$ cat src/rtl/perf_trace_pkg.sv
// Shared definitions for the perf/trace unit.
// Contents: record kind codes, the 34-bit trace record layout, counter select
// codes, halt-sequencing states and a small record constructor.
package perf_trace_pkg;

  localparam int REC_W   = 34;
  localparam int NUM_CNT = 7;

  typedef enum logic [1:0] {
    REC_REG   = 2'd0,
    REC_LOAD  = 2'd1,
    REC_STORE = 2'd2,
    REC_HALT  = 2'd3
  } rec_kind_e;

  // {kind, tag, value}: 2 + 16 + 16 = 34 bits
  typedef struct packed {
    rec_kind_e   kind;
    logic [15:0] tag;
    logic [15:0] value;
  } trace_rec_t;

  localparam logic [2:0] CNT_CYCLE  = 3'd0;
  localparam logic [2:0] CNT_INST   = 3'd1;
  localparam logic [2:0] CNT_IC_REQ = 3'd2;
  localparam logic [2:0] CNT_IC_HIT = 3'd3;
  localparam logic [2:0] CNT_DC_REQ = 3'd4;
  localparam logic [2:0] CNT_DC_HIT = 3'd5;
  localparam logic [2:0] CNT_DROP   = 3'd6;
  localparam logic [2:0] CNT_ZERO   = 3'd7;

  // RUN: events accepted; PEND: halt retired, HALT record goes out this cycle;
  // HALTED: events ignored until reset.
  typedef enum logic [1:0] {
    ST_RUN    = 2'd0,
    ST_PEND   = 2'd1,
    ST_HALTED = 2'd2
  } halt_state_e;

  function automatic trace_rec_t make_rec(input rec_kind_e kind,
                                          input logic [15:0] tag,
                                          input logic [15:0] value);
    trace_rec_t r;
    r.kind  = kind;
    r.tag   = tag;
    r.value = value;
    return r;
  endfunction

endpackage

$ cat src/rtl/perf_trace_if.sv
// Trace record stream between the producer (perf_trace_unit) and its consumer.
// Handshake: a record transfers on every clock edge where rec_valid and
// rec_ready are both high; while rec_valid is high and rec_ready is low the
// producer holds rec_kind/rec_tag/rec_value stable; rec_valid never depends on
// rec_ready.
// Signals: rec_valid, rec_ready, rec_kind[1:0], rec_tag[15:0], rec_value[15:0].
interface perf_trace_if;
  logic        rec_valid;
  logic        rec_ready;
  logic [1:0]  rec_kind;
  logic [15:0] rec_tag;
  logic [15:0] rec_value;

  modport master (output rec_valid, output rec_kind, output rec_tag,
                  output rec_value, input rec_ready);
  modport slave  (input rec_valid, input rec_kind, input rec_tag,
                  input rec_value, output rec_ready);
endinterface

$ cat src/rtl/trace_fifo2w.sv
// Circular FIFO with two write lanes and one read port.
// Ports: clk, rst (sync, active-high); wr_req = records offered this cycle
// (0..2, lane 0 is earlier in order); wr_acc = records actually stored;
// rd_en pops the head when rd_valid; rd_data is the head entry.
module trace_fifo2w #(
  parameter int DEPTH = 8,
  parameter int W     = 34
) (
  input  logic         clk,
  input  logic         rst,
  input  logic [1:0]   wr_req,
  input  logic [W-1:0] wr_data0,
  input  logic [W-1:0] wr_data1,
  output logic [1:0]   wr_acc,
  input  logic         rd_en,
  output logic         rd_valid,
  output logic [W-1:0] rd_data
);
  localparam int AW = $clog2(DEPTH);
  localparam int CW = AW + 1;

  logic [AW-1:0] wr_ptr_q, wr_ptr_d;
  logic [AW-1:0] rd_ptr_q, rd_ptr_d;
  logic [CW-1:0] count_q, count_d;
  logic [CW-1:0] free_slots;
  logic [W-1:0]  mem_q [DEPTH];
  logic [W-1:0]  mem_d [DEPTH];
  logic          pop;

  assign rd_valid = (count_q != '0);
  assign rd_data  = mem_q[rd_ptr_q];
  assign pop      = rd_en & rd_valid;

  always_comb begin
    // A same-cycle pop frees its slot for this cycle's writes.
    free_slots = CW'(DEPTH) - count_q + CW'(pop);
    if (free_slots >= CW'(wr_req)) wr_acc = wr_req;
    else                           wr_acc = free_slots[1:0];

    mem_d = mem_q;
    if (wr_acc != 2'd0) mem_d[wr_ptr_q] = wr_data0;
    if (wr_acc == 2'd2) mem_d[wr_ptr_q + AW'(1)] = wr_data1;

    wr_ptr_d = wr_ptr_q + AW'(wr_acc);
    rd_ptr_d = rd_ptr_q + AW'(pop);
    count_d  = count_q + CW'(wr_acc) - CW'(pop);
  end

  always_ff @(posedge clk) begin
    if (rst) begin
      wr_ptr_q <= '0;
      rd_ptr_q <= '0;
      count_q  <= '0;
    end else begin
      wr_ptr_q <= wr_ptr_d;
      rd_ptr_q <= rd_ptr_d;
      count_q  <= count_d;
    end
  end

  // Storage needs no reset: only entries below count_q are ever visible.
  always_ff @(posedge clk) begin
    mem_q <= mem_d;
  end

endmodule

$ cat src/rtl/perf_trace_unit.sv
// Commit/perf trace producer beside the MEM/WB boundary.
// Turns retire events into ordered REG/LOAD/STORE/HALT records on rec_if,
// never stalls the pipeline (records that do not fit are dropped and counted),
// and keeps seven perf counters readable through cnt_sel/cnt_data.
// Ports: clk, rst (sync, active-high); retire events reg_write/write_reg/
// write_data, mem_read/mem_write/mem_addr/mem_wdata/mem_rdata, halt, cache
// strobes; rec_if (record stream, master side); cnt_sel -> cnt_data (1-cycle
// latency); sticky halted/overflow; dbg_state exposes the halt sequencer.
module perf_trace_unit
  import perf_trace_pkg::*;
#(
  parameter int DEPTH = 8,
  parameter int CNT_W = 32
) (
  input  logic              clk,
  input  logic              rst,
  input  logic              reg_write,
  input  logic [2:0]        write_reg,
  input  logic [15:0]       write_data,
  input  logic              mem_read,
  input  logic              mem_write,
  input  logic [15:0]       mem_addr,
  input  logic [15:0]       mem_wdata,
  input  logic [15:0]       mem_rdata,
  input  logic              halt,
  input  logic              icache_req,
  input  logic              icache_hit,
  input  logic              dcache_req,
  input  logic              dcache_hit,
  perf_trace_if.master      rec_if,
  input  logic [2:0]        cnt_sel,
  output logic [CNT_W-1:0]  cnt_data,
  output logic              halted,
  output logic              overflow,
  output logic [1:0]        dbg_state
);
  localparam logic [CNT_W-1:0] ONE = CNT_W'(1);

  halt_state_e      state_q, state_d;
  logic [CNT_W-1:0] cnt_q [NUM_CNT];
  logic [CNT_W-1:0] cnt_d [NUM_CNT];
  logic [CNT_W-1:0] cnt_data_q, cnt_data_d;
  logic             overflow_q, overflow_d;

  logic             active;
  trace_rec_t       rec_reg, rec_mem, push0, push1, head;
  logic [1:0]       push_n, acc_n, drop_n;
  logic             fifo_valid;
  logic [REC_W-1:0] fifo_head;

  assign active = (state_q == ST_RUN);

  // Record builder: REG first, then the memory record; store wins on the
  // illegal read+write combination.
  always_comb begin
    rec_reg = make_rec(REC_REG, {13'b0, write_reg}, write_data);
    rec_mem = mem_write ? make_rec(REC_STORE, mem_addr, mem_wdata)
                        : make_rec(REC_LOAD, mem_addr, mem_rdata);
    push_n  = 2'd0;
    push0   = '0;
    push1   = '0;
    if (state_q == ST_PEND) begin
      push_n = 2'd1;
      push0  = make_rec(REC_HALT, 16'h0000, 16'h0000);
    end else if (active) begin
      if (reg_write) begin
        push0  = rec_reg;
        push1  = rec_mem;
        push_n = (mem_read | mem_write) ? 2'd2 : 2'd1;
      end else if (mem_read | mem_write) begin
        push0  = rec_mem;
        push_n = 2'd1;
      end
    end
  end

  trace_fifo2w #(.DEPTH(DEPTH), .W(REC_W)) u_fifo (
    .clk      (clk),
    .rst      (rst),
    .wr_req   (push_n),
    .wr_data0 (push0),
    .wr_data1 (push1),
    .wr_acc   (acc_n),
    .rd_en    (rec_if.rec_ready),
    .rd_valid (fifo_valid),
    .rd_data  (fifo_head)
  );

  assign drop_n = push_n - acc_n;

  // Head fields read as zero whenever nothing is queued.
  assign head             = fifo_valid ? trace_rec_t'(fifo_head) : '0;
  assign rec_if.rec_valid = fifo_valid;
  assign rec_if.rec_kind  = head.kind;
  assign rec_if.rec_tag   = head.tag;
  assign rec_if.rec_value = head.value;

  // Halt sequencer
  always_comb begin
    state_d = state_q;
    case (state_q)
      ST_RUN:    if (halt) state_d = ST_PEND;
      ST_PEND:   state_d = ST_HALTED;
      ST_HALTED: state_d = ST_HALTED;
      default:   state_d = ST_RUN;
    endcase
  end

  // Counters; cnt_data samples the values from before this cycle's update.
  always_comb begin
    cnt_d = cnt_q;
    if (active) begin
      cnt_d[CNT_CYCLE] = cnt_q[CNT_CYCLE] + ONE;
      if (halt | reg_write | mem_write) cnt_d[CNT_INST]   = cnt_q[CNT_INST] + ONE;
      if (icache_req)                   cnt_d[CNT_IC_REQ] = cnt_q[CNT_IC_REQ] + ONE;
      if (icache_hit)                   cnt_d[CNT_IC_HIT] = cnt_q[CNT_IC_HIT] + ONE;
      if (dcache_req)                   cnt_d[CNT_DC_REQ] = cnt_q[CNT_DC_REQ] + ONE;
      if (dcache_hit)                   cnt_d[CNT_DC_HIT] = cnt_q[CNT_DC_HIT] + ONE;
    end
    // Drops are counted regardless of halt state (the HALT record can drop).
    cnt_d[CNT_DROP] = cnt_q[CNT_DROP] + CNT_W'(drop_n);

    overflow_d = overflow_q | (drop_n != 2'd0);

    case (cnt_sel)
      CNT_CYCLE:  cnt_data_d = cnt_q[CNT_CYCLE];
      CNT_INST:   cnt_data_d = cnt_q[CNT_INST];
      CNT_IC_REQ: cnt_data_d = cnt_q[CNT_IC_REQ];
      CNT_IC_HIT: cnt_data_d = cnt_q[CNT_IC_HIT];
      CNT_DC_REQ: cnt_data_d = cnt_q[CNT_DC_REQ];
      CNT_DC_HIT: cnt_data_d = cnt_q[CNT_DC_HIT];
      CNT_DROP:   cnt_data_d = cnt_q[CNT_DROP];
      default:    cnt_data_d = '0;
    endcase
  end

  always_ff @(posedge clk) begin
    if (rst) begin
      state_q    <= ST_RUN;
      cnt_data_q <= '0;
      overflow_q <= 1'b0;
      for (int i = 0; i < NUM_CNT; i++) cnt_q[i] <= '0;
    end else begin
      state_q    <= state_d;
      cnt_data_q <= cnt_data_d;
      overflow_q <= overflow_d;
      for (int i = 0; i < NUM_CNT; i++) cnt_q[i] <= cnt_d[i];
    end
  end

  assign cnt_data  = cnt_data_q;
  assign halted    = (state_q == ST_HALTED);
  assign overflow  = overflow_q;
  assign dbg_state = state_q;

  illegal_mem_rw: assert property (@(posedge clk) disable iff (rst)
    !(active && mem_read && mem_write));

endmodule

$ cat src/flat_wrapper.sv
// flat-port wrapper written by rule: the top's interface ports become plain ports
module perf_trace_unit_flat import perf_trace_pkg::*;
#(
  parameter int DEPTH = 8,
  parameter int CNT_W = 32
)
  (clk, rst, reg_write, write_reg, write_data, mem_read, mem_write, mem_addr, mem_wdata, mem_rdata, halt, icache_req, icache_hit, dcache_req, dcache_hit, cnt_sel, cnt_data, halted, overflow, dbg_state, rec_if_rec_valid, rec_if_rec_kind, rec_if_rec_tag, rec_if_rec_value, rec_if_rec_ready);
  perf_trace_if rec_if_i ();
  input  logic clk;
  input  logic rst;
  input  logic reg_write;
  input  logic [2:0] write_reg;
  input  logic [15:0] write_data;
  input  logic mem_read;
  input  logic mem_write;
  input  logic [15:0] mem_addr;
  input  logic [15:0] mem_wdata;
  input  logic [15:0] mem_rdata;
  input  logic halt;
  input  logic icache_req;
  input  logic icache_hit;
  input  logic dcache_req;
  input  logic dcache_hit;
  input  logic [2:0] cnt_sel;
  output logic [CNT_W-1:0] cnt_data;
  output logic halted;
  output logic overflow;
  output logic [1:0] dbg_state;
  output wire logic [$bits(rec_if_i.rec_valid)-1:0] rec_if_rec_valid;
  output wire logic [$bits(rec_if_i.rec_kind)-1:0] rec_if_rec_kind;
  output wire logic [$bits(rec_if_i.rec_tag)-1:0] rec_if_rec_tag;
  output wire logic [$bits(rec_if_i.rec_value)-1:0] rec_if_rec_value;
  input wire logic [$bits(rec_if_i.rec_ready)-1:0] rec_if_rec_ready;
  assign rec_if_rec_valid = rec_if_i.rec_valid;
  assign rec_if_rec_kind = rec_if_i.rec_kind;
  assign rec_if_rec_tag = rec_if_i.rec_tag;
  assign rec_if_rec_value = rec_if_i.rec_value;
  assign rec_if_i.rec_ready = rec_if_rec_ready;
  perf_trace_unit #(.DEPTH(DEPTH), .CNT_W(CNT_W)) u_core (.clk(clk), .rst(rst), .reg_write(reg_write), .write_reg(write_reg), .write_data(write_data), .mem_read(mem_read), .mem_write(mem_write), .mem_addr(mem_addr), .mem_wdata(mem_wdata), .mem_rdata(mem_rdata), .halt(halt), .icache_req(icache_req), .icache_hit(icache_hit), .dcache_req(dcache_req), .dcache_hit(dcache_hit), .rec_if(rec_if_i), .cnt_sel(cnt_sel), .cnt_data(cnt_data), .halted(halted), .overflow(overflow), .dbg_state(dbg_state));
endmodule
$ cat config.mk
export PLATFORM = asap7
export DESIGN_NAME = perf_trace_unit_flat
export DESIGN_NICKNAME = d
export VERILOG_FILES = /design/src/rtl/perf_trace_pkg.sv /design/src/rtl/perf_trace_if.sv /design/src/rtl/trace_fifo2w.sv /design/src/rtl/perf_trace_unit.sv /design/src/flat_wrapper.sv
export SDC_FILE = /design/constraint.sdc
export NUM_CORES = 1
export LEC_CHECK = 0
export ABC_AREA = 1
export BUFFER_PORTS_ARGS = -buffer_cell BUFx2_ASAP7_75t_R
export CAP_MARGIN = 20
export CORE_MARGIN = 1
export CORE_UTILIZATION = 45
export CORNER = WC
export DETAILED_ROUTE_END_ITERATION = 8
export PLACE_DENSITY = 0.75
export SETUP_SLACK_MARGIN = 30.0
export SLEW_MARGIN = 10
export SYNTH_ARGS = -nofsm -noshare
export SYNTH_HDL_FRONTEND = slang
export SYNTH_SLANG_ARGS = --single-unit
$ cat constraint.sdc
# times in ps, capacitances in fF
create_clock -name clk -period 2030 [get_ports clk]
set_input_delay 609 -clock clk [delete_from_list [all_inputs] [get_ports clk]]
set_output_delay 609 -clock clk [all_outputs]
set_load 2 [all_outputs]
# Word level (Yosys, flattened, before mapping)
# Cells that the tools add are included.
# classes
addsub	15
n_lt_le_gt_ge	6
eq_ne	10
muxes	29
bitwise_logic	8
reduce_logical	13
# op_table
operator	n
$bwmux W272	2
$mux W272	2
$mux W34	13
$pmux W32 S7	1
$demux W34 S3	2
$add A32 B1 Y32 const B	6
$bmux W34 S3	1
$add A32 B2 Y32	1
$ge A4 B4 Y1 const B	3
$mux W2	6
$not A3 Y4	3
$reduce_and A2 Y1	5
$eq A3 B3 Y1 const B	3
$lt A4 B1 Y1 const B	2
$eq A3 B2 Y1 const B	2
$add A4 B1 Y4	1
$add A4 B2 Y4	1
$eq A2 B2 Y1 const B	2
$ge A4 B2 Y1	1
$or A1 B1 Y1	4
$pmux W2 S2	1
$reduce_bool A2 Y1	2
$reduce_bool A4 Y1	1
$sub A4 B1 Y4	1
other kinds (14)	15
# word_totals
reg_bits	541
in_bits	81
out_inout_bits	71
word_cells	102

# Longest topological paths before layout
# Gate-level depths: netlist (run 1).
# logic_depth
depth_word	11
mapped_depth	21
depth_no_buf	21

# By module
# From an unflattened synthesis (run 1), not the netlist that was laid out.
# hier_totals
hier_cells	4338
hier_area_um2	519.558
# by_module_without_submodules
module	instances	cells_per_inst	area_per_inst_um2	seq_area_each_um2
trace_fifo2w	1	2276	282.517	82.231
perf_trace_unit	1	2062	237.042	75.524

# Worst setup path before layout (run 1)
# OpenSTA, ideal clock, no wires.
# synth_path
kind	input to register
from	input mem_write
to	register u_core.cnt_q[30] (netlist bit)
setup_time_ps	28.3
arrival_time_ps	1234.7
required_time_ps	2001.7
path_slack_ps	767.0
stages	20
path_buffers	0
path_cell_list	NOR2x1 > AND2x2 > OAI21x1 > INVx1 > NAND2x2 > AOI21x1 > NAND3x1 > INVx1 > FAx1 > OR2x2 > NOR2x1 > AND3x1 > NAND2x1 > NOR2x1 > AND2x2 > INVx1 > NOR2x1 > AND3x1 > AOI21x1 > OA21x2
# synth_via
elab_chain_cells	9
word_cells_on_any_way	10
classes_between	2 x add/sub; 1 x order compare; 6 x mux; 1 x bitwise
# synth_rtl
element	line_no	rtl
start: declaration	flat_wrapper.sv:15	input logic mem_write;
$or A1 B1 Y1 *	perf_trace_unit.sv:69, perf_trace_unit.sv:70	
$mux W1 or $mux W2 (tied branches)	perf_trace_unit.sv:70, perf_trace_unit.sv:69	
$mux W2 *	perf_trace_unit.sv:66	if (reg_write) begin
$mux W2 *	perf_trace_unit.sv:65	end else if (active) begin
$mux W2 *	perf_trace_unit.sv:62	if (state_q == ST_PEND) begin
$ge A4 B2 Y1	trace_fifo2w.sv:37	if (free_slots >= CW'(wr_req)) wr_acc = wr_req;
$mux W2	trace_fifo2w.sv:37	
$sub A2 B2 Y2 *	perf_trace_unit.sv:89	assign drop_n = push_n - acc_n;
$add A32 B2 Y32 *	perf_trace_unit.sv:121	cnt_d[CNT_DROP] = cnt_q[CNT_DROP] + CNT_W'(drop_n);
end: declaration	perf_trace_unit.sv:40	logic [CNT_W-1:0] cnt_q [NUM_CNT];
# Mark *: on every way between the ends. The rest lies on a longest branch, timed or not.
# A chain may end at the register's enable or synchronous reset.

# Worst setup path after layout (run 1)
# layout_path
from	register u_core.u_fifo.rd_ptr_q[0]
to	output rec_if_rec_value[5]
# layout_via
elab_chain_cells	5
# layout_rtl
element	line_no	rtl
start: declaration	trace_fifo2w.sv:23	logic [AW-1:0] rd_ptr_q, rd_ptr_d;
start signal: assignment	trace_fifo2w.sv:56	rd_ptr_q <= rd_ptr_d;
$not A3 Y4 (not written as such)	trace_fifo2w.sv:31	assign rd_data = mem_q[rd_ptr_q];
$bmux W34 S3	trace_fifo2w.sv:31	
$mux W34 (not written as such) (2 in a row)	trace_fifo2w.sv:31	
$mux W34	perf_trace_unit.sv:92	assign head = fifo_valid ? trace_rec_t'(fifo_head) : '0;
end: declaration	flat_wrapper.sv:32	output wire logic [$bits(rec_if_i.rec_value)-1:0] rec_if_rec_value;
# No other way between the ends. The select of a mux whose other input is x is not followed.

==> results of run 1 <==
## kinds of logic after synthesis
logic type	share of synthesized area [%]
flops	34.9
fa+ha+maj	0.181
compound gates	31.5
xor+xnor	0.852
simple gates	23.9
buf+inv	8.67
## layout by cell type, fill, tap and decap left out, types with 11 or more instances in the layout
cell type,netlist,final
BUFx16f,0,28
AOI21x1,161,161
NOR2x1,291,291
BUFx2,225,174
OA211x2,15,15
AO21x1,435,435
OA21x2,152,152
AO32x1,77,77
AOI221x1,22,22
DFFHQNx1,541,538
NAND2x1,282,282
NAND2x2,11,11
INVx1,416,407
AOI211x1,49,49
OR3x1,124,124
AOI22x1,171,171
OAI22x1,17,17
AND4x1,37,37
AND5x1,22,22
AND3x1,223,223
AND2x2,172,172
XOR2x2,24,24
NAND3x1,13,13
AO221x1,38,38
OAI21x1,111,111
## report_power, final
group          total [mW]  leakage [nW]  internal [mW]  switching [mW]
Combinational       0.295          3830          0.129           0.162
Sequential          0.405          1500          0.363          0.0404
Clock               0.200           294          0.109          0.0906
## Yosys cell counts (all sizes together)
library cell,n
AND2,175
AND3,223
AND4,37
AND5,22
AO21,435
AO221,38
AO32,77
AOI21,161
AOI211,49
AOI22,171
AOI221,22
BUF,266
DFFHQN,541
FA,4
INV,423
NAND2,293
NAND3,13
NOR2,291
NOR3,3
OA21,152
OA211,15
OA22,1
OAI21,111
OAI22,17
OR2,5
OR3,124
OR4,7
OR5,1
XOR2,24
## area by class of cell
class | instances | area (um^2)
clock buffer | 48 | 13.1
inverter | 423 | 18.9
multi-input combinational | 2471 | 255
sequential | 541 | 158
timing repair buffer | 185 | 14.1
clock inverter | 7 | 0.948
fill | 5051 | 532
tap | 293 | 8.54
## flip-flops by register name, summed over array words and instances (netlist names)
name and cells:
u_core.overflow 1, u_core.u_fifo.rd_ptr_q 3, u_core.cnt_data 32, u_core.cnt_q 224, u_core.u_fifo.count_q 4, u_core.u_fifo.wr_ptr_q 3
u_core.dbg_state 2, u_core.u_fifo.mem_q 272
## metal layers
layer | up-vias | part of all wire (%)
M1 | 12600 | -
M2 | 18500 | 37
M3 | 2247 | 48
M4 | 234 | 12
M5 | 2 | 2.8
M6 | 0 | 0
M7 | - | 0
## worst max-delay path by stage
stage | cells after the start | from | slack [ps] | to
floorplan | 20 | mem_write | 767 | u_core.cnt_q[30]
global placement | 15 | mem_write | 526 | u_core.u_fifo.mem_q[113]
detailed placement | 15 | mem_write | 510 | u_core.u_fifo.mem_q[120]
CTS | 7 | u_core.u_fifo.rd_ptr_q[1] | 614 | rec_if_rec_value[11]
global route | 7 | u_core.u_fifo.rd_ptr_q[0] | 580 | rec_if_rec_value[5]
finish | 7 | u_core.u_fifo.rd_ptr_q[0] | 586 | rec_if_rec_value[5]
==> summary.txt, run 1 <==
Placement
  – Placement Cell Area: 454 um^2
  – RePlAce Congestion: between 0.6 and 0.7
  – Placed Cells: 3913
  – Port Buffers: 151
  – HPWL after DPL: 7520 um
  – Place WS: 510 ps

Synthesis
  – Yosys warns: 1
  – Synthesized flop and latch total: about 540
  – Synth cell types: 39
  – Seq/Total Area, Yosys: 34.9%
  – Synth area leaders: DFFHQNx1 35%, AO21x1 8.4%, NOR2x1 5.6%
  – Synth area leader: DFFHQNx1
  – Syn_area_per_cell: 0.122 um^2
  – Post-Syn Instances: 3701
  – Mapped Nets: approximately 3800
  – Post-synthesis instance area: roughly 450 um^2
  – Top-area cell type share of the netlist area: a little over a third

Clock tree
  – # hold bufs at CTS: 0
  – Post-cts resize count: 0
  – Clock-pin slew on the worst setup and hold paths: 25 ps
  – CTS HTree Levels: 1
  – Clk sinks: 541
  – Worst skew pair latency: about 150 ps
  – TritonCTS clock tree: done
  – Clock Tree Buf Depth: 3
  – CTS root buf: BUFx8
  – Number of CTS-inserted buffers: 30
  – Post-CTS Setup Inserts: 0

Hold path
  – Hold Crit Endpoint: u_core.u_fifo.mem_q[3]
  – Min-delay src: u_core.u_fifo.mem_q[3]
  – Hold depth: 1
  – Hold crit path type: reg2reg

Global route
  – GR Util M2: approximately 27%
  – First-pass GRT wire length: 16600 um
  – M3 Use GR: 22.8%
  – Layer with the highest usage: M2
  – Largest net degree at the start of global routing: around 110
  – Total gr overflow: 0
  – Number of global-route vias before repair: 29200
  – GRT Util Overall: 11.3%
  – M4 usage: 2.75%

Run status
  – Status: finished, final reports clean

STA
  – Final Skew: 17.4 ps
  – Rel. slew slack: 15.8%
  – Pins over their slew limit: 0
  – Hold Vio Cnt, Final: 0
  – RSZ-0062 raised after global routing: no
  – # setup viols final: 0
  – Slew of the pin with the lowest slew margin: 269 ps
  – Hold WS: 75.5 ps
  – Tcrit/Tclk final: 71.1%
  – Setup tns final: 0 ps
  – Max frequency: 0.692 GHz
  – Minimum clock period: 1444 ps
  – Final worst-path setup slack: 586 ps

Critical path
  – Crit-path most repeated cell: AO21x1
  – CP startpoint kind: flip-flop
  – CP required: 1421 ps
  – Crit-path cells: INVx4, BUFx5, AO21x1, AO21x1, AO21x1, AOI21x1, BUFx2
  – FF-to-FF End: u_core.u_fifo.mem_q[120]
  – Max incr delay on CP: 176 ps
  – Worst reg2reg setup slack: 1002 ps
  – Setup CP Type: reg2out
  – WP data arrival: 835 ps
  – Top delay family on crit path: buffers and inverters
  – Crit-path max FO: 80
  – R2R depth: 13
  – Worst path buffer plus inverter count: 3
  – Slowest CP cell: DFFHQNx3
  – Critical Path Sink Type: output pin
  – Reg2reg start: u_core.dbg_state[1]

Route
  – Final WL: approximately 11000 um
  – Wire length on M2: 4060 um
  – DRC viols: 0
  – M3 routed WL: ~5400 um
  – Drt first pass iters: 4
  – Routed length per instance: 2.79 um
  – WL M4: 1340 um
  – DRT iter0 DRCs: 719
  – Vias per inst: between 8 and 9
  – DR vias: 33600
  – Post-route ant nets: 0

Die
  – Starting Density: 45.2%
  – Die Wd: 33.7 um
  – Cell Rows: around 120
  – Die height: 33.7 um
  – Core area: 1000 um^2
  – Die ar.: 0.00113 mm^2
  – IO Pins: roughly 150

Cells and area
  – Non-filler cells in the finished layout: 3968
  – Post-route cell area: roughly 470 um^2
  – Core Util, Final: between 40% and 50%
  – Layout cell share with drive strength beyond 1: 17.5%
  – Area grow syn2layout: 3.64%
  – # diodes: 0
  – Layout Nets: about 3700

Power and ir drop
  – PwrDens: about 1900 mW/mm^2
  – Total Power: between 800 and 900 uW
  – Max VDD drop: 1.27 mV
  – Static leakage: 5630 nW

Job
  – MaxCap Viol Count: 0
Note: power is estimated with default switching activity, not from simulation.
==> run 2: changes to the inputs <==
--- a/config.mk
+++ b/config.mk
@@ -12,7 +12,7 @@
 export CORE_UTILIZATION = 45
 export CORNER = WC
 export DETAILED_ROUTE_END_ITERATION = 8
-export PLACE_DENSITY = 0.75
+export PLACE_DENSITY = 0.77
 export SETUP_SLACK_MARGIN = 30.0
 export SLEW_MARGIN = 10
 export SYNTH_ARGS = -nofsm -noshare
==> constraint.sdc (replaced) <==
# times in ps, capacitances in fF
create_clock -name clk -period 1160 [get_ports clk]
set_input_delay 348 -clock clk [delete_from_list [all_inputs] [get_ports clk]]
set_output_delay 348 -clock clk [all_outputs]
set_load 2 [all_outputs]
==> summary.txt, run 2 (synthesized netlist as in run 1, its figures left out) <==
STA
  – Slew of the pin with the lowest slew margin: ~260 ps
  – Tcrit/Tclk final: 93.6%
  – Rel. slew slack: 17.8%
  – Max frequency: 0.921 GHz
  – Hold Vio Cnt, Final: 0
  – # setup viols final: 0
  – Setup tns final: 0 ps
  – RSZ-0062 raised after global routing: no
  – Pins over their slew limit: 0
  – Final Skew: 18.2 ps
  – Minimum clock period: roughly 1100 ps
  – Final worst-path setup slack: 74.7 ps

Clock tree
  – CTS root buf: BUFx8
  – Post-CTS Setup Inserts: 0
  – Number of CTS-inserted buffers: 30
  – Post-cts resize count: 0
  – Clock Tree Buf Depth: 3
  – CTS HTree Levels: 1
  – Worst skew pair latency: about 150 ps
  – # hold bufs at CTS: 0
  – TritonCTS clock tree: done
  – Clock-pin slew on the worst setup and hold paths: around 26 ps
  – Clk sinks: 541

Placement
  – HPWL after DPL: ~7700 um
  – RePlAce Congestion: 0.613
  – Placed Cells: 3941
  – Port Buffers: ~150
  – Placement Cell Area: 457 um^2
  – Place WS: 56.7 ps

Die
  – Die ar.: 0.00113 mm^2
  – Cell Rows: 117
  – Starting Density: between 40% and 50%
  – Die Wd: 33.7 um
  – Die height: 33.7 um
  – Core area: 1000 um^2
  – IO Pins: 152

Power and ir drop
  – Clk pwr share: 22.1%
  – Sw Ratio: 32.7%
  – Max VDD drop: 1.88 mV
  – PwrDens: 3340 mW/mm^2
  – Total Power: 1.57 mW
  – Cell internal pwr: 1.05 mW
  – P_sw: 514 uW
  – Power share of the sequential group: 45.0%
  – Static leakage: 5730 nW
  – Comb pwr share: about 33%

Route
  – DR vias: 34300
  – Final WL: about 11000 um
  – Routed length per instance: 2.83 um
  – DRT iter0 DRCs: 825
  – M3 routed WL: 5540 um
  – Wire length on M2: ~4100 um
  – WL M4: 1450 um
  – Drt first pass iters: 4
  – Post-route ant nets: 0
  – DRC viols: 0
  – Vias per inst: between 8 and 9

Cells and area
  – Layout Nets: 3765
  – Non-filler cells in the finished layout: 3996
  – Area grow syn2layout: 4.30%
  – # diodes: 0
  – Most common cell after layout, fill and taps aside: DFFHQNx1
  – Post-route cell area: 471 um^2
  – Commonest non-fill, non-tap cells in the layout: 538 x DFFHQNx1, 435 x AO21x1, 407 x INVx1
  – Fillcell total: 4816
  – Number of flip-flops under the largest register name: ~270
  – Layout cell share with drive strength beyond 1: 18.1%
  – Reg with most FFs: u_core.u_fifo.mem_q

Critical path
  – CP startpoint kind: flip-flop
  – Crit-path max FO: 46
  – CP required: 812 ps
  – Critical Path Sink Type: output pin
  – WP data arrival: about 740 ps
  – FF-to-FF End: u_core.cnt_q[30]
  – R2R depth: 20
  – Reg2reg start: u_core.dbg_state[1]
  – Worst reg2reg setup slack: 237 ps
  – Setup CP Type: reg2out

Global route
  – Largest net degree at the start of global routing: 62
  – Total gr overflow: 0
  – Number of global-route vias before repair: 29500
  – First-pass GRT wire length: 16700 um
  – GRT Util Overall: 11.4%

Hold path
  – Hold Crit Endpoint: u_core.u_fifo.mem_q[66]
  – Min-delay src: u_core.u_fifo.mem_q[66]
  – Hold crit path type: reg2reg
  – Hold depth: 1

Job
  – MaxCap Viol Count: 0

Run status
  – Status: finished, final reports clean
run 2: cell types whose count changed in the layout (fill, tap and decap cells not counted):
cell,change
BUFx10,+1
BUFx2,+11
BUFx3,+3
BUFx5,+3
BUFx6f,+11
CKINVDCx5p33,+1
CKINVDCx6p67,-1
INVx3,+2
INVx6,-3
run 2: layer usage:
layer  vias to the layer above  GRT usage [%]
M4                         218           2.49
M2                       18800           27.5
M7                           -              0
M6                           2              0
M1                       12700              -
M5                           8           1.63
M3                        2590           23.6
run 2: final cells by class:
| type | count | area (um^2) | share of cell area (%) |
|---|---|---|---|
| Tap cell | 293 | 8.54 | 1.81 |
| Timing Repair Buffer | 213 | 17.1 | 3.64 |
| Multi-Input combinational cell | 2471 | 255 | 54.1 |
| Clock buffer | 49 | 13.2 | 2.81 |
| Sequential cell | 541 | 158 | 33.5 |
| Inverter | 423 | 18.9 | 4.00 |
| Clock inverter | 6 | 0.714 | 0.152 |
run 2: power by group through the flow:
| stage | sequential, mW | combinational, mW | clock [mW] |
|---|---|---|---|
| 6_report | 0.708 | 0.519 | 0.347 |
| 2_1_floorplan | 0.709 | 0.447 | 0 |
| 4_1_cts | 0.707 | 0.518 | 0.346 |
| 5_1_grt | 0.713 | 0.543 | 0.359 |
| 3_5_place_dp | 0.723 | 0.517 | 0 |
| 3_3_place_gp | 0.721 | 0.511 | 0 |
run 2: worst max path at each step:
| stage | startpoint | cells after the start | endpoint |
|---|---|---|---|
| after global placement | mem_write | 21 | u_core.cnt_q[30] |
| after global routing | u_core.u_fifo.rd_ptr_q[1] | 7 | rec_if_rec_tag[15] |
| final | u_core.u_fifo.rd_ptr_q[1] | 7 | rec_if_rec_tag[15] |
| after detailed placement | mem_write | 21 | u_core.cnt_q[30] |
| after CTS | u_core.u_fifo.rd_ptr_q[1] | 7 | rec_if_rec_tag[15] |
| after floorplan | mem_write | 20 | u_core.cnt_q[30] |
run 2: critical path, stage by stage (launching register included):
cell and delay [ps]:
DFFHQNx3 184, INVx3 97, BUFx5 112, AO21x1 45, AO21x1 27, AO21x1 34, AOI21x1 26, BUFx2 48
run 2: metrics by stage:
step,hold WS [ps],utilization [%]
after global routing,76.9,47.1
after global placement,74.3,45.7
after detailed placement,74.8,45.7
final,74.5,47.1
after floorplan,72.5,-
after CTS,74.9,47.1
==> run 3: changes to the inputs <==
--- a/config.mk
+++ b/config.mk
@@ -13,6 +13,7 @@
 export CORNER = WC
 export DETAILED_ROUTE_END_ITERATION = 8
 export PLACE_DENSITY = 0.77
+export RECOVER_POWER = 25
 export SETUP_SLACK_MARGIN = 30.0
 export SLEW_MARGIN = 10
 export SYNTH_ARGS = -nofsm -noshare
==> summary.txt, run 3 (synthesized netlist as in run 1, its figures left out) <==
Power and ir drop
  – Max VDD drop: about 1.9 mV
  – P_sw: 515 uW
  – Static leakage: 5720 nW
  – Cell internal pwr: 1.05 mW
  – Comb pwr share: 33.0%
  – PwrDens: approximately 3300 mW/mm^2
  – Sw Ratio: between 30 and 40%
  – Power share of the sequential group: 44.9%
  – Clk pwr share: 22.1%

Critical path
  – Max incr delay on CP: 184 ps
  – Setup CP Type: reg2out
  – R2R depth: 20
  – Reg2reg start: u_core.dbg_state[1]
  – Critical Path Sink Type: output pin
  – CP startpoint kind: flip-flop
  – CP required: 812 ps
  – Crit-path most repeated cell: AO21x1
  – Crit-path cells: INVx3, BUFx5, AO21x1, AO21x1, AO21x1, AOI21x1, BUFx2
  – Slowest CP cell: DFFHQNx3
  – WP data arrival: about 740 ps
  – FF-to-FF End: u_core.cnt_q[30]
  – Crit-path max FO: 46
  – Worst reg2reg setup slack: 180 ps

Placement
  – Placement Cell Area: 457 um^2
  – Port Buffers: ~150
  – RePlAce Congestion: just over 0.6
  – HPWL after DPL: 7740 um

Clock tree
  – Clock-pin slew on the worst setup and hold paths: 26 ps
  – Worst skew pair latency: about 150 ps
  – Clk sinks: 541
  – CTS HTree Levels: 1
  – # hold bufs at CTS: 0
  – Post-cts resize count: 0
  – Post-CTS Setup Inserts: 0
  – Clock Tree Buf Depth: 3
  – TritonCTS clock tree: done
  – Number of CTS-inserted buffers: 30
  – CTS root buf: BUFx8

STA
  – Hold Vio Cnt, Final: 0
  – Minimum clock period: 1086 ps
  – Setup tns final: 0 ps
  – Final Skew: 18.0 ps
  – Max frequency: 0.921 GHz
  – Tcrit/Tclk final: 93.6%
  – # setup viols final: 0
  – RSZ-0062 raised after global routing: no
  – Slew of the pin with the lowest slew margin: 735 ps
  – Rel. slew slack: -130%
  – Pins over their slew limit: 167

Die
  – Cell Rows: approximately 120
  – Die ar.: 0.00113 mm^2
  – Core area: approximately 1000 um^2
  – IO Pins: 152
  – Starting Density: 45.2%
  – Die Wd: between 30 and 40 um
  – Die height: about 34 um

Cells and area
  – Area grow syn2layout: 4.21%
  – Layout Nets: ~3800
  – Reg with most FFs: u_core.u_fifo.mem_q
  – Fillcell total: 4824
  – Most common cell after layout, fill and taps aside: DFFHQNx1
  – Post-route cell area: ~470 um^2
  – Multi-input logic area: 255 um^2
  – # diodes: 0
  – Commonest non-fill, non-tap cells in the layout: 538 x DFFHQNx1, 435 x AO21x1, 409 x INVx1
  – Layout cell share with drive strength beyond 1: 18.0%
  – Number of flip-flops under the largest register name: 272
  – Sequential cell area: between 150 and 200 um^2

Route
  – DRT iter0 DRCs: 748
  – Routed length per instance: 2.83 um
  – Wire length on M2: 4040 um
  – Final WL: between 10000 and 15000 um
  – M3 routed WL: 5550 um
  – Vias per inst: roughly 8.6
  – Top Layer Used: M6
  – WL M4: 1460 um
  – DR vias: approximately 34000
  – Post-route ant nets: 0
  – DRC viols: 0
  – Drt first pass iters: 6

Global route
  – Largest net degree at the start of global routing: 62
  – First-pass GRT wire length: 16700 um
  – Number of global-route vias before repair: 29500
  – Total gr overflow: 0
  – GRT Util Overall: around 11%

Job
  – MaxCap Viol Count: 1

Hold path
  – Hold Crit Endpoint: u_core.u_fifo.mem_q[33]
  – Hold depth: 1
  – Hold crit path type: reg2reg
  – Min-delay src: u_core.u_fifo.mem_q[33]

Run status
  – Failing checks: max-capacitance violations, max-slew violations
  – Status: finished with violations
==> run 3: routing by layer <==
layer / vias up / global-route usage (%)
M2: 18700 / 27.5
M1: 12700 / -
M6: 0 / 0
M5: 12 / 1.63
M7: - / 0
M4: 226 / 2.49
M3: 2627 / 23.6
==> run 3: how the worst max path moves through the flow <==
| stage | startpoint | end | slack (ps) | depth (start not counted) |
|---|---|---|---|---|
| after floorplan | mem_write | u_core.cnt_q[30] | 158 | 20 |
| after global placement | mem_write | u_core.cnt_q[30] | 59 | 21 |
| after detailed placement | mem_write | u_core.cnt_q[30] | 57 | 21 |
| after CTS | u_core.u_fifo.rd_ptr_q[1] | rec_if_rec_tag[15] | 80 | 7 |
| after global routing | u_core.u_fifo.rd_ptr_q[1] | rec_if_rec_tag[15] | 54 | 7 |
| final | u_core.u_fifo.rd_ptr_q[1] | rec_if_rec_tag[15] | 74 | 7 |
==> run 3: cell type report <==
cell class / instances / area share (%)
well taps: 293 / 1.82
clock inverters: 6 / 0.152
repair buffers: 213 / 3.58
flip-flops and latches: 541 / 33.5
inverters: 423 / 3.99
clock buffers: 49 / 2.81
multi-input cells: 2471 / 54.1
==> run 3: power groups by stage <==
stage	Sequential (mW)	Combinational [mW]	Clock (mW)
global placement	0.721	0.511	0
global route	0.713	0.544	0.359
finish	0.708	0.520	0.348
detailed placement	0.723	0.517	0
CTS	0.707	0.518	0.346
floorplan	0.709	0.447	0
==> run 3: worst max-delay path: cells and delay by family, from the launching register on <==
| family | cells | cell delay (ps) |
|---|---|---|
| compound gates | 4 | 131 |
| buf+inv | 3 | 256 |
| flops | 1 | 184 |
==> run 3: metrics by stage <==
step	hold slack, ps	std cells	worst slack (ps)	power, mW	utilization, %
3_3_place_gp	74.3	3939	58.9	1.23	45.7
5_1_grt	76.9	3996	54.0	1.62	47.1
4_1_cts	74.9	3996	79.7	1.57	47.1
6_report	75.1	3996	73.9	1.58	47.1
2_1_floorplan	72.5	3701	158	1.16	-
3_5_place_dp	74.8	3941	56.7	1.24	45.7
